$ cat src/rtl/vga_timing_pkg.sv
`default_nettype none
// ============================================================================
// Module      : vga_timing_pkg
// Description : 640x480@60 Hz raster timing constants and derived sync
//               windows. The game core and test models share these constants.
// Revision    : 1.0 - initial release
// ============================================================================
package vga_timing_pkg;

  localparam int unsigned C_CNT_W    = 10;  // width of x/y raster counters
  localparam int unsigned C_DIV_W    = 6;   // width of the update divider

  localparam int unsigned C_H_VIS    = 640;
  localparam int unsigned C_H_FP     = 16;
  localparam int unsigned C_H_SYNC   = 96;
  localparam int unsigned C_H_BP     = 48;
  localparam int unsigned C_H_TOTAL  = C_H_VIS + C_H_FP + C_H_SYNC + C_H_BP;

  localparam int unsigned C_V_VIS    = 480;
  localparam int unsigned C_V_FP     = 10;
  localparam int unsigned C_V_SYNC   = 2;
  localparam int unsigned C_V_BP     = 33;
  localparam int unsigned C_V_TOTAL  = C_V_VIS + C_V_FP + C_V_SYNC + C_V_BP;

  // Active level of hsync/vsync (0 = active-low)
  localparam logic        C_SYNC_POL = 1'b0;

  // First count inside the sync pulse: right after the front porch
  function automatic int unsigned sync_first(input int unsigned vis,
                                             input int unsigned fp);
    return vis + fp;
  endfunction

  // Last count inside the sync pulse (inclusive)
  function automatic int unsigned sync_last(input int unsigned vis,
                                            input int unsigned fp,
                                            input int unsigned sync);
    return vis + fp + sync - 1;
  endfunction

  localparam int unsigned C_H_SYNC_FIRST = sync_first(C_H_VIS, C_H_FP);
  localparam int unsigned C_H_SYNC_LAST  = sync_last(C_H_VIS, C_H_FP, C_H_SYNC);
  localparam int unsigned C_V_SYNC_FIRST = sync_first(C_V_VIS, C_V_FP);
  localparam int unsigned C_V_SYNC_LAST  = sync_last(C_V_VIS, C_V_FP, C_V_SYNC);

endpackage
`default_nettype wire

$ cat src/rtl/vga_axis_counter.sv
`default_nettype none
// ============================================================================
// Module      : vga_axis_counter
// Description : One raster axis (horizontal or vertical). Wrapping counter
//               with enable, terminal-count flag, and visible/sync decodes
//               registered from the pre-edge count so they line up with
//               externally registered copies of the count.
// Ports       : i_clk      - pixel clock
//               i_rst_n    - asynchronous active-low reset
//               i_en       - advance the counter this cycle
//               o_count    - current (pre-edge) count, 0..TOTAL-1
//               o_tc       - count is TOTAL-1 and i_en is high (wraps now)
//               o_vis      - registered: previous count was < VIS
//               o_sync     - registered: previous count in sync window,
//                            driven at SYNC_POL when active
// Revision    : 1.0 - initial release
// ============================================================================
module vga_axis_counter #(
  parameter int unsigned CNT_W      = 10,
  parameter int unsigned TOTAL      = 800,
  parameter int unsigned VIS        = 640,
  parameter int unsigned SYNC_FIRST = 656,
  parameter int unsigned SYNC_LAST  = 751,
  parameter logic        SYNC_POL   = 1'b0
) (
  input  logic             i_clk,
  input  logic             i_rst_n,
  input  logic             i_en,
  output logic [CNT_W-1:0] o_count,
  output logic             o_tc,
  output logic             o_vis,
  output logic             o_sync
);

  localparam logic [CNT_W-1:0] C_LAST       = CNT_W'(TOTAL - 1);
  localparam logic [CNT_W-1:0] C_VIS        = CNT_W'(VIS);
  localparam logic [CNT_W-1:0] C_SYNC_FIRST = CNT_W'(SYNC_FIRST);
  localparam logic [CNT_W-1:0] C_SYNC_LAST  = CNT_W'(SYNC_LAST);
  localparam logic [CNT_W-1:0] C_ONE        = CNT_W'(1);

  logic [CNT_W-1:0] r_count;
  logic             r_vis;
  logic             r_sync;
  logic             w_at_last;
  logic             w_vis;
  logic             w_sync_win;

  assign w_at_last  = (r_count == C_LAST);
  assign w_vis      = (r_count < C_VIS);
  assign w_sync_win = (r_count >= C_SYNC_FIRST) && (r_count <= C_SYNC_LAST);

  always_ff @(posedge i_clk or negedge i_rst_n) begin
    if (!i_rst_n) begin
      r_count <= '0;
      r_vis   <= 1'b0;
      r_sync  <= ~SYNC_POL;
    end else begin
      if (i_en) begin
        r_count <= w_at_last ? '0 : (r_count + C_ONE);
      end
      // Decodes sample every cycle, independent of i_en, so the vertical
      // decode stays aligned with the registered y output across a line.
      r_vis  <= w_vis;
      r_sync <= w_sync_win ? SYNC_POL : ~SYNC_POL;
    end
  end

  assign o_count = r_count;
  assign o_tc    = i_en & w_at_last;
  assign o_vis   = r_vis;
  assign o_sync  = r_sync;

endmodule
`default_nettype wire

$ cat src/rtl/vga_timing_gen.sv
`default_nettype none
// ============================================================================
// Module      : vga_timing_gen
// Description : VGA raster timing source. Two axis counters produce the
//               raster. Every output is registered from the pre-edge counter
//               values, so outputs are coherent and lag the counters by one
//               cycle. Also generates a frame-divided game-update strobe at
//               the start of vertical blank.
// Ports       : i_pixel_clk   - pixel clock (25 MHz for 640x480@60)
//               i_rst_n       - asynchronous active-low reset
//               i_update_div  - update period minus one, in frames
//               o_x_count     - pixel column, 0..H_TOTAL-1
//               o_y_count     - line, 0..V_TOTAL-1
//               o_display     - x < H_VIS and y < V_VIS
//               o_hsync       - horizontal sync (active level SYNC_POL)
//               o_vsync       - vertical sync (active level SYNC_POL)
//               o_frame_start - one-cycle pulse while outputs show (0,0)
//               o_update      - one-cycle pulse while outputs show (0,V_VIS)
// Revision    : 1.0 - initial release
// ============================================================================
module vga_timing_gen
  import vga_timing_pkg::*;
#(
  parameter int unsigned H_VIS    = C_H_VIS,
  parameter int unsigned H_FP     = C_H_FP,
  parameter int unsigned H_SYNC   = C_H_SYNC,
  parameter int unsigned H_BP     = C_H_BP,
  parameter int unsigned V_VIS    = C_V_VIS,
  parameter int unsigned V_FP     = C_V_FP,
  parameter int unsigned V_SYNC   = C_V_SYNC,
  parameter int unsigned V_BP     = C_V_BP,
  parameter logic        SYNC_POL = C_SYNC_POL
) (
  input  logic               i_pixel_clk,
  input  logic               i_rst_n,
  input  logic [C_DIV_W-1:0] i_update_div,
  output logic [C_CNT_W-1:0] o_x_count,
  output logic [C_CNT_W-1:0] o_y_count,
  output logic               o_display,
  output logic               o_hsync,
  output logic               o_vsync,
  output logic               o_frame_start,
  output logic               o_update
);

  localparam int unsigned      C_LINE_LEN    = H_VIS + H_FP + H_SYNC + H_BP;
  localparam int unsigned      C_FRAME_LINES = V_VIS + V_FP + V_SYNC + V_BP;
  localparam logic [C_CNT_W-1:0] C_V_BLANK   = C_CNT_W'(V_VIS);
  localparam logic [C_DIV_W-1:0] C_FC_ONE    = C_DIV_W'(1);

  logic [C_CNT_W-1:0] w_h_cnt;
  logic [C_CNT_W-1:0] w_v_cnt;
  logic               w_h_tc;
  logic               w_v_tc;
  logic               w_h_vis;
  logic               w_v_vis;
  logic               w_hsync;
  logic               w_vsync;
  logic               w_vblank_start;
  logic               w_div_hit;

  logic [C_CNT_W-1:0] r_x_count;
  logic [C_CNT_W-1:0] r_y_count;
  logic               r_frame_start;
  logic               r_update;
  logic               r_at_origin;
  logic [C_DIV_W-1:0] r_div_lat;
  logic [C_DIV_W-1:0] r_frame_cnt;

  vga_axis_counter #(
    .CNT_W      (C_CNT_W),
    .TOTAL      (C_LINE_LEN),
    .VIS        (H_VIS),
    .SYNC_FIRST (sync_first(H_VIS, H_FP)),
    .SYNC_LAST  (sync_last(H_VIS, H_FP, H_SYNC)),
    .SYNC_POL   (SYNC_POL)
  ) u_h_axis (
    .i_clk   (i_pixel_clk),
    .i_rst_n (i_rst_n),
    .i_en    (1'b1),
    .o_count (w_h_cnt),
    .o_tc    (w_h_tc),
    .o_vis   (w_h_vis),
    .o_sync  (w_hsync)
  );

  vga_axis_counter #(
    .CNT_W      (C_CNT_W),
    .TOTAL      (C_FRAME_LINES),
    .VIS        (V_VIS),
    .SYNC_FIRST (sync_first(V_VIS, V_FP)),
    .SYNC_LAST  (sync_last(V_VIS, V_FP, V_SYNC)),
    .SYNC_POL   (SYNC_POL)
  ) u_v_axis (
    .i_clk   (i_pixel_clk),
    .i_rst_n (i_rst_n),
    .i_en    (w_h_tc),
    .o_count (w_v_cnt),
    .o_tc    (w_v_tc),
    .o_vis   (w_v_vis),
    .o_sync  (w_vsync)
  );

  // Counters sit at the first pixel of the bottom blanking region
  assign w_vblank_start = (w_h_cnt == '0) && (w_v_cnt == C_V_BLANK);

  // >= rather than == so that a divider lowered below the running count
  // still fires at the next vblank instead of waiting for a 6-bit wrap.
  assign w_div_hit = (r_frame_cnt >= r_div_lat);

  always_ff @(posedge i_pixel_clk or negedge i_rst_n) begin
    if (!i_rst_n) begin
      r_x_count     <= '0;
      r_y_count     <= '0;
      r_frame_start <= 1'b0;
      r_update      <= 1'b0;
      // Counters reset to (0,0), so the origin flag starts set
      r_at_origin   <= 1'b1;
      // Overwritten by i_update_div on the first edge after release
      r_div_lat     <= '0;
      r_frame_cnt   <= '0;
    end else begin
      r_x_count     <= w_h_cnt;
      r_y_count     <= w_v_cnt;
      // Both axes wrap together exactly when the counters next show (0,0)
      r_at_origin   <= w_h_tc & w_v_tc;
      r_frame_start <= r_at_origin;
      if (r_at_origin) begin
        r_div_lat <= i_update_div;
      end
      r_update <= w_vblank_start & w_div_hit;
      if (w_vblank_start) begin
        r_frame_cnt <= w_div_hit ? '0 : (r_frame_cnt + C_FC_ONE);
      end
    end
  end

  assign o_x_count     = r_x_count;
  assign o_y_count     = r_y_count;
  assign o_display     = w_h_vis & w_v_vis;
  assign o_hsync       = w_hsync;
  assign o_vsync       = w_vsync;
  assign o_frame_start = r_frame_start;
  assign o_update      = r_update;

endmodule
`default_nettype wire

$ cat config.mk
export PLATFORM = asap7
export DESIGN_NAME = vga_timing_gen
export DESIGN_NICKNAME = d
export VERILOG_FILES = /design/src/rtl/vga_timing_pkg.sv /design/src/rtl/vga_axis_counter.sv /design/src/rtl/vga_timing_gen.sv
export SDC_FILE = /design/constraint.sdc
export NUM_CORES = 1
export LEC_CHECK = 0
export ABC_AREA = 1
export BUFFER_PORTS_ARGS = -buffer_cell BUFx2_ASAP7_75t_R
export CORE_AREA = 1 1 12.5 12.7
export CORNER = BC
export CTS_BUF_LIST = BUFx8_ASAP7_75t_R
export DETAILED_ROUTE_END_ITERATION = 6
export DIE_AREA = 0 0 13.5 13.7
export PLACE_DENSITY = 0.58
export SLEW_MARGIN = 0
export SYNTH_ARGS = -nofsm -noshare
export SYNTH_HDL_FRONTEND = slang
export SYNTH_SLANG_ARGS = --single-unit
$ cat constraint.sdc
# times in ps, capacitances in fF
create_clock -name i_pixel_clk -period 470 [get_ports i_pixel_clk]
set_clock_uncertainty 5 [all_clocks]
set_input_delay 141 -clock i_pixel_clk [delete_from_list [all_inputs] [get_ports i_pixel_clk]]
set_output_delay 141 -clock i_pixel_clk [all_outputs]
set_load 0.5 [all_outputs]
$ cat asap7_excerpts/config.mk
# Some lines of asap7/config.mk
# A value set with ?= is a default, which the design's own settings replace.
export DONT_USE_CELLS          = *x1p*_ASAP7* *xp*_ASAP7*
export DONT_USE_CELLS          += SDF* ICG*
export MIN_ROUTING_LAYER       ?= M2
export MIN_CLK_ROUTING_LAYER   ?= M4
export MAX_ROUTING_LAYER       ?= M7
$ cat asap7_excerpts/tech.lef
# Some lines of asap7/lef/asap7_tech_1x_201209.lef
LAYER M1
  TYPE ROUTING ;
  DIRECTION VERTICAL ;
  PITCH 0.036 ;
  WIDTH 0.018 ;
END M1
LAYER M2
  TYPE ROUTING ;
  DIRECTION HORIZONTAL ;
  WIDTH 0.018 ;
  PITCH 0.045 0.036 ;
END M2
LAYER M3
  TYPE ROUTING ;
  DIRECTION VERTICAL ;
  PITCH 0.036 ;
  WIDTH 0.018 ;
END M3
LAYER M4
  TYPE ROUTING ;
  DIRECTION HORIZONTAL ;
  PITCH 0.048 ;
  WIDTH 0.024 ;
END M4
LAYER M5
  TYPE ROUTING ;
  DIRECTION VERTICAL ;
  PITCH 0.048 ;
  WIDTH 0.024 ;
END M5
LAYER M6
  TYPE ROUTING ;
  DIRECTION HORIZONTAL ;
  PITCH 0.064 ;
  WIDTH 0.032 ;
END M6
LAYER M7
  TYPE ROUTING ;
  DIRECTION VERTICAL ;
  PITCH 0.064 ;
  WIDTH 0.032 ;
  TYPE ROUTING ;
  DIRECTION VERTICAL ;
END M7
# Some lines of asap7/lef/asap7sc7p5t_28_R_1x_220121a.lef
SITE asap7sc7p5t
  CLASS CORE ;
  SIZE 0.054 BY 0.270 ;
END asap7sc7p5t
$ cat asap7_excerpts/setRC.tcl
# Some lines of asap7/setRC.tcl
# kohm/um and fF/um, for estimates until the routed wires are extracted.
set_layer_rc -layer M2 -resistance 4.62311E-02 -capacitance 1.84542E-01
set_layer_rc -layer M3 -resistance 3.63251E-02 -capacitance 1.53955E-01
set_layer_rc -layer M4 -resistance 2.03083E-02 -capacitance 1.89434E-01
set_layer_rc -layer M5 -resistance 1.93005E-02 -capacitance 1.71593E-01
set_layer_rc -layer M6 -resistance 1.18619E-02 -capacitance 1.76146E-01
set_layer_rc -layer M7 -resistance 1.25311E-02 -capacitance 1.47030E-01
set_wire_rc -signal -resistance 3.23151E-02 -capacitance 1.73323E-01
set_wire_rc -clock -resistance 5.13971E-02 -capacitance 1.44549E-01
$ cat asap7_excerpts/cells.lib
/* An excerpt, not the whole library; the values are those that the flow read. Cells: for some kinds
   of gate, the type with the most total area after synthesis of the first run. It also covers part
   of the worst setup path after layout of the first run. Delay tables are given for some arcs of
   that path, cut to the rows and columns near its slews and loads. Further tables are examples,
   with their first few index points only. All files have the units and conditions of the first.
   Other cells, attributes and tables are omitted. */
/* asap7/lib/NLDM/asap7sc7p5t_INVBUF_RVT_FF_nldm_220122.lib.gz */
library (asap7sc7p5t_INVBUF_RVT_FF_nldm_211120) {
  delay_model : table_lookup;
  capacitive_load_unit (1,ff);
  leakage_power_unit : "1pW";
  time_unit : "1ps";
  voltage_unit : "1V";
  input_threshold_pct_fall : 50;
  input_threshold_pct_rise : 50;
  nom_temperature : 0;
  nom_voltage : 0.77;
  output_threshold_pct_fall : 50;
  output_threshold_pct_rise : 50;
  slew_lower_threshold_pct_fall : 10;
  slew_lower_threshold_pct_rise : 10;
  slew_upper_threshold_pct_fall : 90;
  slew_upper_threshold_pct_rise : 90;
  operating_conditions (PVT_0P77V_0C) {
    process : 1;
    temperature : 0;
    voltage : 0.77;
  }
  lu_table_template (delay_template_7x7_x1) {
    variable_1 : input_net_transition;
    variable_2 : total_output_net_capacitance;
  }
  cell (BUFx2_ASAP7_75t_R) {
    area : 0.0729;
    pin (Y) {
      direction : output;
      function : "A";
      max_capacitance : 92.16;
      timing () {
        related_pin : "A";
        timing_sense : positive_unate;
        timing_type : combinational;
        cell_fall (delay_template_7x7_x1) {
          index_1 ("5, 10, 20");
          index_2 ("1.44, 2.88");
          values ( \
            "13.3951, 15.6055", \
            "15.033, 17.2451", \
            "18.1586, 20.3794" \
          );
        }
      }
    }
    pin (A) {
      direction : input;
      capacitance : 0.577042;
    }
  }
  cell (INVx1_ASAP7_75t_R) {
    area : 0.04374;
    leakage_power () {
      value : 32.6162;
    }
    pin (Y) {
      direction : output;
      function : "!A";
      max_capacitance : 46.08;
    }
    pin (A) {
      direction : input;
      capacitance : 0.683716;
    }
  }
}
/* asap7/lib/NLDM/asap7sc7p5t_SIMPLE_RVT_FF_nldm_211120.lib.gz */
library (asap7sc7p5t_SIMPLE_RVT_FF_nldm_250407) {
  lu_table_template (delay_template_7x7) {
    variable_1 : input_net_transition;
    variable_2 : total_output_net_capacitance;
  }
  power_lut_template (power_template_7x7) {
    variable_1 : input_transition_time;
    variable_2 : total_output_net_capacitance;
  }
  cell (NAND2x1_ASAP7_75t_R) {
    area : 0.08748;
    cell_leakage_power : 73.0228;
    leakage_power () {
      value : 73.0228;
    }
    pin (Y) {
      direction : output;
      function : "(!A) + (!B)";
      max_capacitance : 46.08;
    }
    pin (A) {
      direction : input;
      capacitance : 1.07898;
    }
    pin (B) {
      direction : input;
      capacitance : 1.08055;
    }
  }
  cell (NOR2x1_ASAP7_75t_R) {
    area : 0.08748;
    cell_leakage_power : 45.8729;
    leakage_power () {
      value : 45.8729;
    }
    pin (Y) {
      direction : output;
      function : "(!A * !B)";
      max_capacitance : 46.08;
      timing () {
        related_pin : "A";
        timing_sense : negative_unate;
        timing_type : combinational;
        cell_fall (delay_template_7x7) {
          index_1 ("10, 20");
          index_2 ("0.72, 1.44, 2.88");
          values ( \
            "8.47459, 10.2766, 13.7406", \
            "10.7685, 13.0528, 16.8839" \
          );
        }
      }
      internal_power () {
        related_pin : "B";
        rise_power (power_template_7x7) {
          index_1 ("5, 10, 20");
          index_2 ("0.72, 1.44");
          values ( \
            "0.582777, 0.596245", \
            "0.567803, 0.578972", \
            "0.565157, 0.570824" \
          );
        }
      }
    }
    pin (A) {
      direction : input;
      capacitance : 1.08944;
    }
    pin (B) {
      direction : input;
      capacitance : 1.10419;
    }
  }
}
/* asap7/lib/NLDM/asap7sc7p5t_SEQ_RVT_FF_nldm_220123.lib */
library (asap7sc7p5t_SEQ_RVT_FF_nldm_220123) {
  lu_table_template (delay_template_7x7) {
    variable_1 : input_net_transition;
    variable_2 : total_output_net_capacitance;
  }
  power_lut_template (passive_power_template_7x1) {
    variable_1 : input_transition_time;
  }
  cell (DFFASRHQNx1_ASAP7_75t_R) {
    area : 0.37908;
    leakage_power () {
      value : 190.671;
    }
    pin (QN) {
      direction : output;
      function : "IQN";
      max_capacitance : 46.08;
      timing () {
        related_pin : "CLK";
        timing_sense : non_unate;
        timing_type : rising_edge;
        cell_rise (delay_template_7x7) {
          index_1 ("10, 20");
          index_2 ("0.72, 1.44");
          values ( \
            "38.459, 42.001", \
            "41.1668, 44.7092" \
          );
        }
      }
    }
    pin (CLK) {
      direction : input;
      capacitance : 0.503152;
      internal_power () {
        when : "(!D * !RESETN * !SETN * !QN)";
        rise_power (passive_power_template_7x1) {
          index_1 ("5, 10, 20");
          values ( \
            "0.3345, 0.32966, 0.324972" \
          );
        }
      }
    }
    pin (D) {
      direction : input;
      capacitance : 0.623429;
    }
    pin (RESETN) {
      direction : input;
      capacitance : 0.802909;
    }
    pin (SETN) {
      direction : input;
      capacitance : 1.16446;
    }
    ff (IQN,IQNN) {
      clear : "!SETN";
      clocked_on : "CLK";
      next_state : "!D";
      preset : "!RESETN";
    }
  }
}
## Cells and area after synthesis of the first run, for the excerpt's cell types

Instances and area:

| cell type | count | area (um^2) |
|---|---|---|
| DFFASRHQNx1 | 59 | 22.366 |
| NOR2x1 | 38 | 3.324 |
| NAND2x1 | 37 | 3.237 |
| INVx1 | 65 | 2.843 |
| BUFx2 | 1 | 0.073 |
| other types (24) | 109 | 13.428 |
| total | 309 | 45.271 |

## Cell delays on the worst setup path of the routed design of the first run

Loads are pin plus wire capacitance. Wire resistance can move a delay away from a plain table lookup.

| launch | value |
|---|---|
| path kind | register to output |
| launch clock arrival | 40.1 ps |

Arc by arc:

| cell type | pins | edges | wire delay to the input (ps) | input slew (ps) | load capacitance (fF) | cell delay (ps) |
|---|---|---|---|---|---|---|
| DFFASRHQNx1 | CLK->QN | rise->rise | 0.0 | 11.0 | 1.12 | 40.7 |
| NOR2x1 | A->Y | rise->fall | 0.0 | 15.9 | 0.66 | 9.6 |
| BUFx2 | A->Y | fall->fall | 0.1 | 9.8 | 0.68 | 13.8 |

| end of the path | value |
|---|---|
| arrival time | 104.4 ps |
| required time | 324.0 ps |
| setup slack | 219.6 ps |

==> flow_summary.toml, run 1 <==
[clock_network]
ctsHoldBuffers = 0
cts_tree = "done"
clk_pin_slew_worst_paths_ps = 11
h-tree-depth = 3
post_cts_resized = 0
cts_sinks = 59
clk_latency_ps = 40
post-cts-setup-buffer-count = 0
cts_buffers = 9
ctsRootBufferMaster = "BUFx8"
clk_path_buf_depth = 2

[synth]
syn_area_per_cell_sq_um = 0.1465
yosysTopAreaCellShare_pct = 49.40
netlist-cell-type-count = 29
yosysWarnings = 1
async_reset_ff_share_pct = 100.0
synthFlopType = "DFFASRHQNx1"
ys_seq_area_share_pct = 49.40
ys_ff_latch = 59
synth_top_area_cell = "DFFASRHQNx1"
syn-cell-area_sq_um = 45.27
synth_area_leaders = "DFFASRHQNx1 49%, NOR2x1 7.3%, NAND2x1 7.1%"
synthCells = 309

[final_layout]
finalNonFillerCells = 495
drive_above_1_share_pct = 22.49
fill_cells = 676
num_antenna_cells = 0
synthToLayoutAreaGrowth_pct = 19.71
num-nets-final = 412
fin_area_sq_um = 54.19
fin_util_pct = 40.77
final_cell_mix = "66 x INVx1, 59 x DFFASRHQNx1, 59 x TIEHIx1, 38 x NOR2x1, 37 x NAND2x1"
mostFrequentLayoutCell = "INVx1"

[critical_path]
rrSetupSlack_ps = 251
r2r-start = "u_h_axis.o_count[0]$_DFF_PN0_"
crit_arrival_ps = 104
r2r_cells = 6
critical_path.endpoint = "o_display"
slowest_delay_ps = 41
path_class = "flop to output port"
cp_cell_sequence = "NOR2x1 > BUFx2"
worstSetupStartpointType = "flop"
cpMaxStageDelayCell = "DFFASRHQNx1"
reg2reg_to = "u_v_axis.o_count[6]$_DFFE_PN0P_"
cp.required_ps = 324
startpoint = "u_v_axis.o_vis$_DFF_PN0_"
cp-end-kind = "output port"
crit_fanout = 1

[global_route]
grt_pass1_vias = 2515
grtUsageTotal_pct = 5.039
grt_pass1_wl_microns = 1171
grt_max_degree = 47
grt-ovfl-total = 0

[power]
p_leak_nw = 25.84
vdd_ir_drop_max_v = 0.001742
power_density_mw_per_mm2 = 5648

[sta]
relSlewSlack_pct = 49.54
fmax_mhz = 3994
post-route-min-period_ps = 250.4
setup_violations = 0
hold_slack_ps = 35.48
fin_crit_sh_pct = 53.28
timing.final.hold_violations = 0
fin_tns_setup_ps = 0
rsz0062_at_grt = "false"
worst_pin_slew_ps = 161.5
finalMaxSlewViolations = 0

[detailed_routing]
first_iter_violations = 42
via_per_inst = 5.386
drt_wl_total_microns = 715
dr.pass1.iters = 2
vias = 2666
antenna_left = 0
route.detailed.drc = 0
wire_per_inst_microns = 1.444

[die]
die_w_microns = 13.50
die_area_sq_um = 185.0
io_pins = 33
core_area_sq_um = 132.9
fp-row-count = 43
start_util_pct = 34.06
die_h_microns = 13.70

[status]
status = "completed"

[min_path]
hold_path.class = "flop to flop"

[place]
dp_cells = 479
dpl_cell_area_sq_um = 51.93
port_buffers = 32
dp.final_hpwl_microns = 548.3
gp_congestion = 0.5170

[run]
max-cap-violations = 0
## area by class of cell
cell class                      instances  area, sq um  area share [%]
Clock buffer                           11        1.925           3.551
Clock inverter                          5       0.3353          0.6188
Inverter                               69        3.076           5.677
Multi-Input combinational cell        173        18.98           35.03
Sequential cell                        59        22.37           41.27
Tap cell                               86        2.508           4.627
Tie cell                               59        2.581           4.762
Timing Repair Buffer                   33        2.420           4.466
## power breakdown
group          leakage [nW]  switching [mW]  internal (mW)
Sequential             6.16               0          0.112
Clock                  1.89          0.0750          0.110
Combinational          17.8         0.00842        0.00124
Total                  25.8          0.0834          0.223
## sequential cells by signal, indices dropped and copies added (netlist names)
signal / flops
o_frame_start: 1
o_update: 1
o_x_count: 10
o_y_count: 10
r_at_origin: 1
r_div_lat: 6
r_frame_cnt: 6
u_h_axis.o_count: 10
u_h_axis.o_sync: 1
u_h_axis.o_vis: 1
u_v_axis.o_count: 10
u_v_axis.o_sync: 1
u_v_axis.o_vis: 1
## critical path: cells and delay by family (launching register included)
family / cells / cell delay, ps
flops: 1 / 41
buf+inv: 1 / 14
simple gates: 1 / 10
## cell families after synthesis
group / count (synthesis) / share of synthesized area, %
and+or+nand+nor: 125 / 29.11
buffers and inverters: 76 / 8.567
DFF: 59 / 49.40
AOI/OAI and AO/OA: 34 / 7.858
xor gates and xnor gates: 14 / 4.960
other: 1 / 0.09662
## worst min path at each step
stage	from	to	slack, ps	depth (start not counted)
after floorplan	u_h_axis.o_count[0]$_DFF_PN0_	u_h_axis.o_count[0]$_DFF_PN0_	35	0
after global placement	u_h_axis.o_count[0]$_DFF_PN0_	u_h_axis.o_count[0]$_DFF_PN0_	37	0
after detailed placement	u_h_axis.o_count[0]$_DFF_PN0_	u_h_axis.o_count[0]$_DFF_PN0_	38	0
after CTS	u_h_axis.o_count[0]$_DFF_PN0_	u_h_axis.o_count[0]$_DFF_PN0_	35	0
after global routing	u_h_axis.o_count[0]$_DFF_PN0_	u_h_axis.o_count[0]$_DFF_PN0_	37	0
final	u_h_axis.o_count[0]$_DFF_PN0_	u_h_axis.o_count[0]$_DFF_PN0_	35	0
## routing by layer
| metal | wire, microns | GRT usage, % | share of wire, % | vias up |
|---|---|---|---|---|
| M2 | 293 | 10.92 | 41 | 1487 |
| M4 | 37 | 1.699 | 5.2 | 29 |
| M1 | - | - | - | 1056 |
| M5 | 26 | 2.426 | 3.6 | 0 |
| M6 | 0 | 0 | 0 | 0 |
| M7 | 0 | 0 | 0 | - |
| M3 | 358 | 9.769 | 50 | 94 |
## Yosys cell counts (all sizes together) (2+ instances only)
| cell | n |
|---|---|
| AND2 | 6 |
| AND3 | 8 |
| AO21 | 14 |
| AOI21 | 7 |
| BUF | 7 |
| DFFASRHQN | 59 |
| INV | 69 |
| NAND2 | 39 |
| NAND3 | 12 |
| NOR2 | 47 |
| NOR3 | 3 |
| OA21 | 3 |
| OAI21 | 9 |
| OR3 | 2 |
| OR4 | 6 |
| XOR2 | 14 |
## through the flow
| stage | total power, mW | worst slack [ps] |
|---|---|---|
| 3_3_place_gp | 0.1239 | 217.7 |
| 5_1_grt | 0.3164 | 214.8 |
| 3_5_place_dp | 0.1240 | 215.6 |
| 4_1_cts | 0.3093 | 218.3 |
| 2_1_floorplan | 0.1186 | 277.8 |
| 6_report | 0.3061 | 219.6 |
Power figures use the tool's default switching activity.
==> run 2, diff against run 1 <==
- clock period: 470 -> 240 ps (I/O delays scaled with it)
==> flow_summary.toml, run 2 (synthesis gave the netlist of run 1 again) <==
[critical_path]
critPathBufInv = 0
slowest_delay_ps = 55
crit_fanout = 6
worstSetupStartpointType = "flop"
cpMostUsedCell = "NOR2x2"
critical-path-top-delay-family = "simple AND/OR/NAND/NOR gates"
crit_arrival_ps = 223
cp-end-kind = "flop"
path_class = "flop to flop"
cp_cell_sequence = "NOR2x2 > NAND3x2 > NOR2x2 > NAND2x1 > NOR2x1 > XOR2x2"
cpMaxStageDelayCell = "DFFASRHQNx1"
cp.required_ps = 261

[sta]
setup_violations = 0
fmax_mhz = 4963
finalMaxSlewViolations = 0
worst_pin_slew_ps = 116.4
rsz0062_at_grt = "false"
fin_crit_sh_pct = 83.96
timing.final.hold_violations = 0
relSlewSlack_pct = 63.61
fin_tns_setup_ps = 0
post-route-min-period_ps = 201.5

[global_route]
grt_pass1_vias = 2744
grt_max_degree = 32
busiest_layer = "M2"
m4_usage_pct = 2.025
grt_use_m3_pct = 10.50
gr-usage-m2_pct = 10.91
grt_pass1_wl_microns = 1226
grt-ovfl-total = 0
grtUsageTotal_pct = 5.302

[clock_network]
clk_latency_ps = 40
cts_buffers = 9
cts_tree = "done"
post-cts-setup-buffer-count = 0
post_cts_resized = 0
clk_path_buf_depth = 2
ctsRootBufferMaster = "BUFx8"
cts_sinks = 59
h-tree-depth = 3
ctsHoldBuffers = 0
clk_pin_slew_worst_paths_ps = 10

[die]
die_area_sq_um = 185.0
die_h_microns = 13.70
io_pins = 33
die_w_microns = 13.50
start_util_pct = 34.06
fp-row-count = 43
core_area_sq_um = 132.9

[final_layout]
num_antenna_cells = 0
synthToLayoutAreaGrowth_pct = 20.06
fin_area_sq_um = 54.35
num-nets-final = 417
drive_above_1_share_pct = 23.06
final_cell_mix = "66 x INVx1, 59 x DFFASRHQNx1, 59 x TIEHIx1, 38 x NOR2x1, 37 x NAND2x1"
mostFrequentLayoutCell = "INVx1"

[place]
port_buffers = 32
dpl_cell_area_sq_um = 52.37
dp.final_hpwl_microns = 570.7
gp_congestion = 0.5048

[detailed_routing]
dr.pass1.iters = 4
first_iter_violations = 69
wire_per_inst_microns = 1.464
route.detailed.drc = 0
via_per_inst = 5.446
drt_wl_total_microns = 729
vias = 2712
antenna_left = 0

[min_path]
hold_path.class = "flop to flop"

[power]
vdd_ir_drop_max_v = 0.003352
p_leak_nw = 26.16
power_density_mw_per_mm2 = 10440

[run]
max-cap-violations = 0

[status]
status = "completed"
-- run 2: power by group --
part	leakage (nW)	switching (mW)	total, mW	internal [mW]
clock	1.65	0.135	0.328	0.193
combinational	18.3	0.0168	0.0201	0.00328
sequential	6.16	0	0.219	0.219
-- run 2: final cells by class --
class	count	area, sq um
Clock buffer	10	1.750
Clock inverter	4	0.2333
Fill cell	674	78.56
Inverter	69	3.076
Multi-Input combinational cell	173	18.98
Sequential cell	59	22.37
Tap cell	86	2.508
Tie cell	59	2.581
Timing Repair Buffer	38	2.858
-- run 2: path summary, 6_finish.rpt --
path	startpoint	end	slack [ps]	cells past startpoint
min in group asynchronous	i_rst_n	u_h_axis.o_count[4]$_DFF_PN0_	44	1
worst max register to register	u_h_axis.o_count[0]$_DFF_PN0_	u_v_axis.o_count[6]$_DFFE_PN0P_	38	6
max in group asynchronous	i_rst_n	r_div_lat[5]$_DFFE_PN0P_	126	2
worst min-delay path	u_h_axis.o_count[0]$_DFF_PN0_	u_h_axis.o_count[0]$_DFF_PN0_	36	0
worst min register to register	u_h_axis.o_count[0]$_DFF_PN0_	u_h_axis.o_count[0]$_DFF_PN0_	36	0
worst max-delay path	u_h_axis.o_count[0]$_DFF_PN0_	u_v_axis.o_count[6]$_DFFE_PN0P_	38	6
-- run 2: per-layer routing --
metal,up-vias,share of wire (%),routed length [microns]
M1,1063,-,-
M2,1513,39,286
M3,101,50,368
M4,35,6.0,44
M5,0,4.0,29
M6,0,0,0
M7,-,0,0
-- run 2: stage by stage --
step / utilization [%] / instances / power [mW] / hold WS, ps / setup slack, ps
2_1_floorplan: - / 367 / 0.2322 / 34.54 / 55.28
3_3_place_gp: 39.40 / 484 / 0.2438 / 36.00 / 42.21
3_5_place_dp: 39.40 / 484 / 0.2439 / 37.47 / 40.34
4_1_cts: 40.90 / 498 / 0.5737 / 35.34 / 39.44
5_1_grt: 40.90 / 498 / 0.5889 / 36.39 / 32.37
6_report: 40.90 / 498 / 0.5676 / 35.52 / 38.49
==> run 3, diff against run 2 <==
- ABC_AREA: 1 -> 0
- CORE_AREA: 1 1 12.5 12.7 -> 1 1 11.6 11.8
- DIE_AREA: 0 0 13.5 13.7 -> 0 0 12.6 12.8
- PLACE_DENSITY: 0.58 -> 0.6
- clock period: 240 -> 173 ps (I/O delays scaled with it)
==> flow_summary.toml, run 3 <==
[detailed_routing]
antenna_left = 0
wl_m4_microns = 35
first_iter_violations = 34
vias = 2524
route.detailed.drc = 0
drt_wl_total_microns = 640
m2_length_microns = 240
wire_per_inst_microns = 1.359
m3_wirelength_microns = 332
dr.pass1.iters = 2
via_per_inst = 5.359

[power]
vdd_ir_drop_max_v = 0.007309
p_leak_nw = 30.18
power_density_mw_per_mm2 = 16070
finalPower_uw = 842.8

[synth]
syn-cell-area_sq_um = 38.39
yosysWarnings = 1
synthCells = 242
yosys.cell_count.top_type = "DFFASRHQNx1"
synth_area_leaders = "DFFASRHQNx1 58%, INVx1 6.6%, XNOR2x2 4.6%"
ys_ff_latch = 59
synthFlopType = "DFFASRHQNx1"
yosysTopAreaCellShare_pct = 58.26
ys_seq_area_share_pct = 58.26
async_reset_ff_share_pct = 100.0
synth_top_area_cell = "DFFASRHQNx1"
syn_area_per_cell_sq_um = 0.1586
synthTopCellsByCount = "59 x DFFASRHQNx1, 58 x INVx1, 11 x AND4x1, 11 x XNOR2x2, 10 x NOR2x1"
netlist-cell-type-count = 32

[final_layout]
drive_above_1_share_pct = 36.64
fill_cells = 579
num_antenna_cells = 0
num-nets-final = 396
final_cell_mix = "59 x DFFASRHQNx1, 59 x TIEHIx1, 56 x INVx1, 48 x BUFx3, 32 x BUFx2"
fin_util_pct = 47.28
fin_area_sq_um = 52.43
synthToLayoutAreaGrowth_pct = 36.57

[global_route]
grtUsageTotal_pct = 5.223
grt_max_degree = 27
grt_pass1_wl_microns = 1077
grt-ovfl-total = 0
grt_pass1_vias = 2454

[status]
violations = "negative setup slack"
status = "finished, violations left"

[critical_path]
cp-end-kind = "flop"
worstSetupStartpointType = "flop"
cpMostUsedCell = "OR5x1"
path_class = "flop to flop"
cp.required_ps = 194
r2r_cells = 6
crit_fanout = 5
cp_cell_sequence = "OR5x1 > OR5x1 > OR5x1 > BUFx3 > NOR3x1 > OA21x2"
slowest_delay_ps = 43
critPathBufInv = 1
r2r-start = "u_h_axis.o_count[4]$_DFF_PN0_"
critical-path-top-delay-family = "simple AND/OR/NAND/NOR gates"
cpMaxStageDelayCell = "DFFASRHQNx1"
crit_arrival_ps = 237
reg2reg_to = "u_v_axis.o_count[9]$_DFFE_PN0P_"
rrSetupSlack_ps = -44

[die]
die_h_microns = 12.80
start_util_pct = 34.62
die_w_microns = 12.60
io_pins = 33
die_area_sq_um = 161.3
core_area_sq_um = 110.9
fp-row-count = 39

[sta]
fmax_mhz = 4617
setup_violations = 21
post-route-min-period_ps = 216.6
finalMaxSlewViolations = 0
fin_ws_ps = -43.60
rsz0062_at_grt = "true"
worst_pin_slew_ps = 89.92
fin_crit_sh_pct = 125.2
hold_slack_ps = 17.36
timing.final.hold_violations = 0
relSlewSlack_pct = 71.90

[place]
dpl_cell_area_sq_um = 48.76
port_buffers = 32
post-place-ws_ps = -41.49
dp.final_hpwl_microns = 486.6
gp_congestion = 0.5307

[clock_network]
cts_tree = "done"
ctsRootBufferMaster = "BUFx8"
ctsHoldBuffers = 0
clk_path_buf_depth = 2
cts_sinks = 59
clk_pin_slew_worst_paths_ps = 11
cts_buffers = 9
h-tree-depth = 3
clk_latency_ps = 40

[min_path]
holdPathStages = 3
hold_end = "r_div_lat[0]$_DFFE_PN0P_"
hold_path.class = "primary input to flop"
hold_start = "i_update_div[0]"

[run]
max-cap-violations = 0
run 3: cell count changes after synthesis, sizes merged, moves of 3 or more:
cell and delta:
INV -11, NAND2 -30, XNOR2 +13, AO21 -6, XOR2 -13, NOR2 -37
OR3 +4, BUF +4, OR2 +3, AND4 +10, NAND3 -11, OR5 +4
AOI21 -6
run 3: final cells by class:
| type | instances | area, sq um | share of cell area (%) |
|---|---|---|---|
| Multi-Input combinational cell | 113 | 12.71 | 24.25 |
| Tie cell | 59 | 2.581 | 4.922 |
| Clock buffer | 10 | 1.750 | 3.337 |
| Clock inverter | 6 | 0.4811 | 0.9177 |
| Tap cell | 78 | 2.274 | 4.338 |
| Inverter | 58 | 2.595 | 4.950 |
| Sequential cell | 59 | 22.37 | 42.66 |
| Timing Repair Buffer | 88 | 7.669 | 14.63 |
run 3: report_power, final:
part | switching [mW] | internal, mW
Sequential | 0 | 0.318
Clock | 0.217 | 0.278
Combinational | 0.0238 | 0.00622
Total | 0.241 | 0.602
run 3: worst max path at each step:
stage / start / endpoint / slack, ps / cells past startpoint
final: u_h_axis.o_count[4]$_DFF_PN0_ / u_v_axis.o_count[9]$_DFFE_PN0P_ / -44 / 6
after global routing: u_h_axis.o_count[1]$_DFF_PN0_ / u_v_axis.o_count[9]$_DFFE_PN0P_ / -46 / 6
after CTS: u_h_axis.o_count[4]$_DFF_PN0_ / u_v_axis.o_count[9]$_DFFE_PN0P_ / -42 / 6
after detailed placement: u_h_axis.o_count[4]$_DFF_PN0_ / u_v_axis.o_count[6]$_DFFE_PN0P_ / -41 / 6
after global placement: u_h_axis.o_count[4]$_DFF_PN0_ / u_v_axis.o_count[6]$_DFFE_PN0P_ / -38 / 6
after floorplan: u_h_axis.o_count[1]$_DFF_PN0_ / u_v_axis.o_count[8]$_DFFE_PN0P_ / -69 / 7
run 3: kinds of logic after synthesis:
group                    share of synthesized area, %
AO/OA/AOI/OAI                                   9.799
XOR/XNOR                                        5.925
adder cells (fa/ha/maj)                        0.3418
buffers and inverters                           8.925
flip-flops                                      58.26
other                                          0.1139
AND/OR/NAND/NOR                                 16.64
run 3: what timing repair did:
item,CTS,global route
endpoints found under the hold margin,0,0
endpoints found under the setup margin,21,23
setup buffers,10,4
gates resized for setup,9,5
pin swaps,10,12
run 3: worst reg2reg max path: stages (launching register included):
cell	delay, ps
DFFASRHQNx1	43
OR5x1	38
OR5x1	33
OR5x1	40
BUFx3	20
NOR3x1	9
OA21x2	16
run 3: metrics by stage:
stage               setup TNS [ps]  instances
floorplan                   -630.6        300
global placement            -379.2        444
detailed placement          -424.4        444
CTS                         -448.2        470
global route                -530.5        471
finish                      -471.5        471
run 3: layer usage:
layer,share of wire (%),vias up,GRT usage (%)
M7,0,-,0
M5,5.0,0,2.727
M6,0,0,0
M2,38,1397,10.53
M3,52,98,10.53
M1,-,995,-
M4,5.5,34,1.967
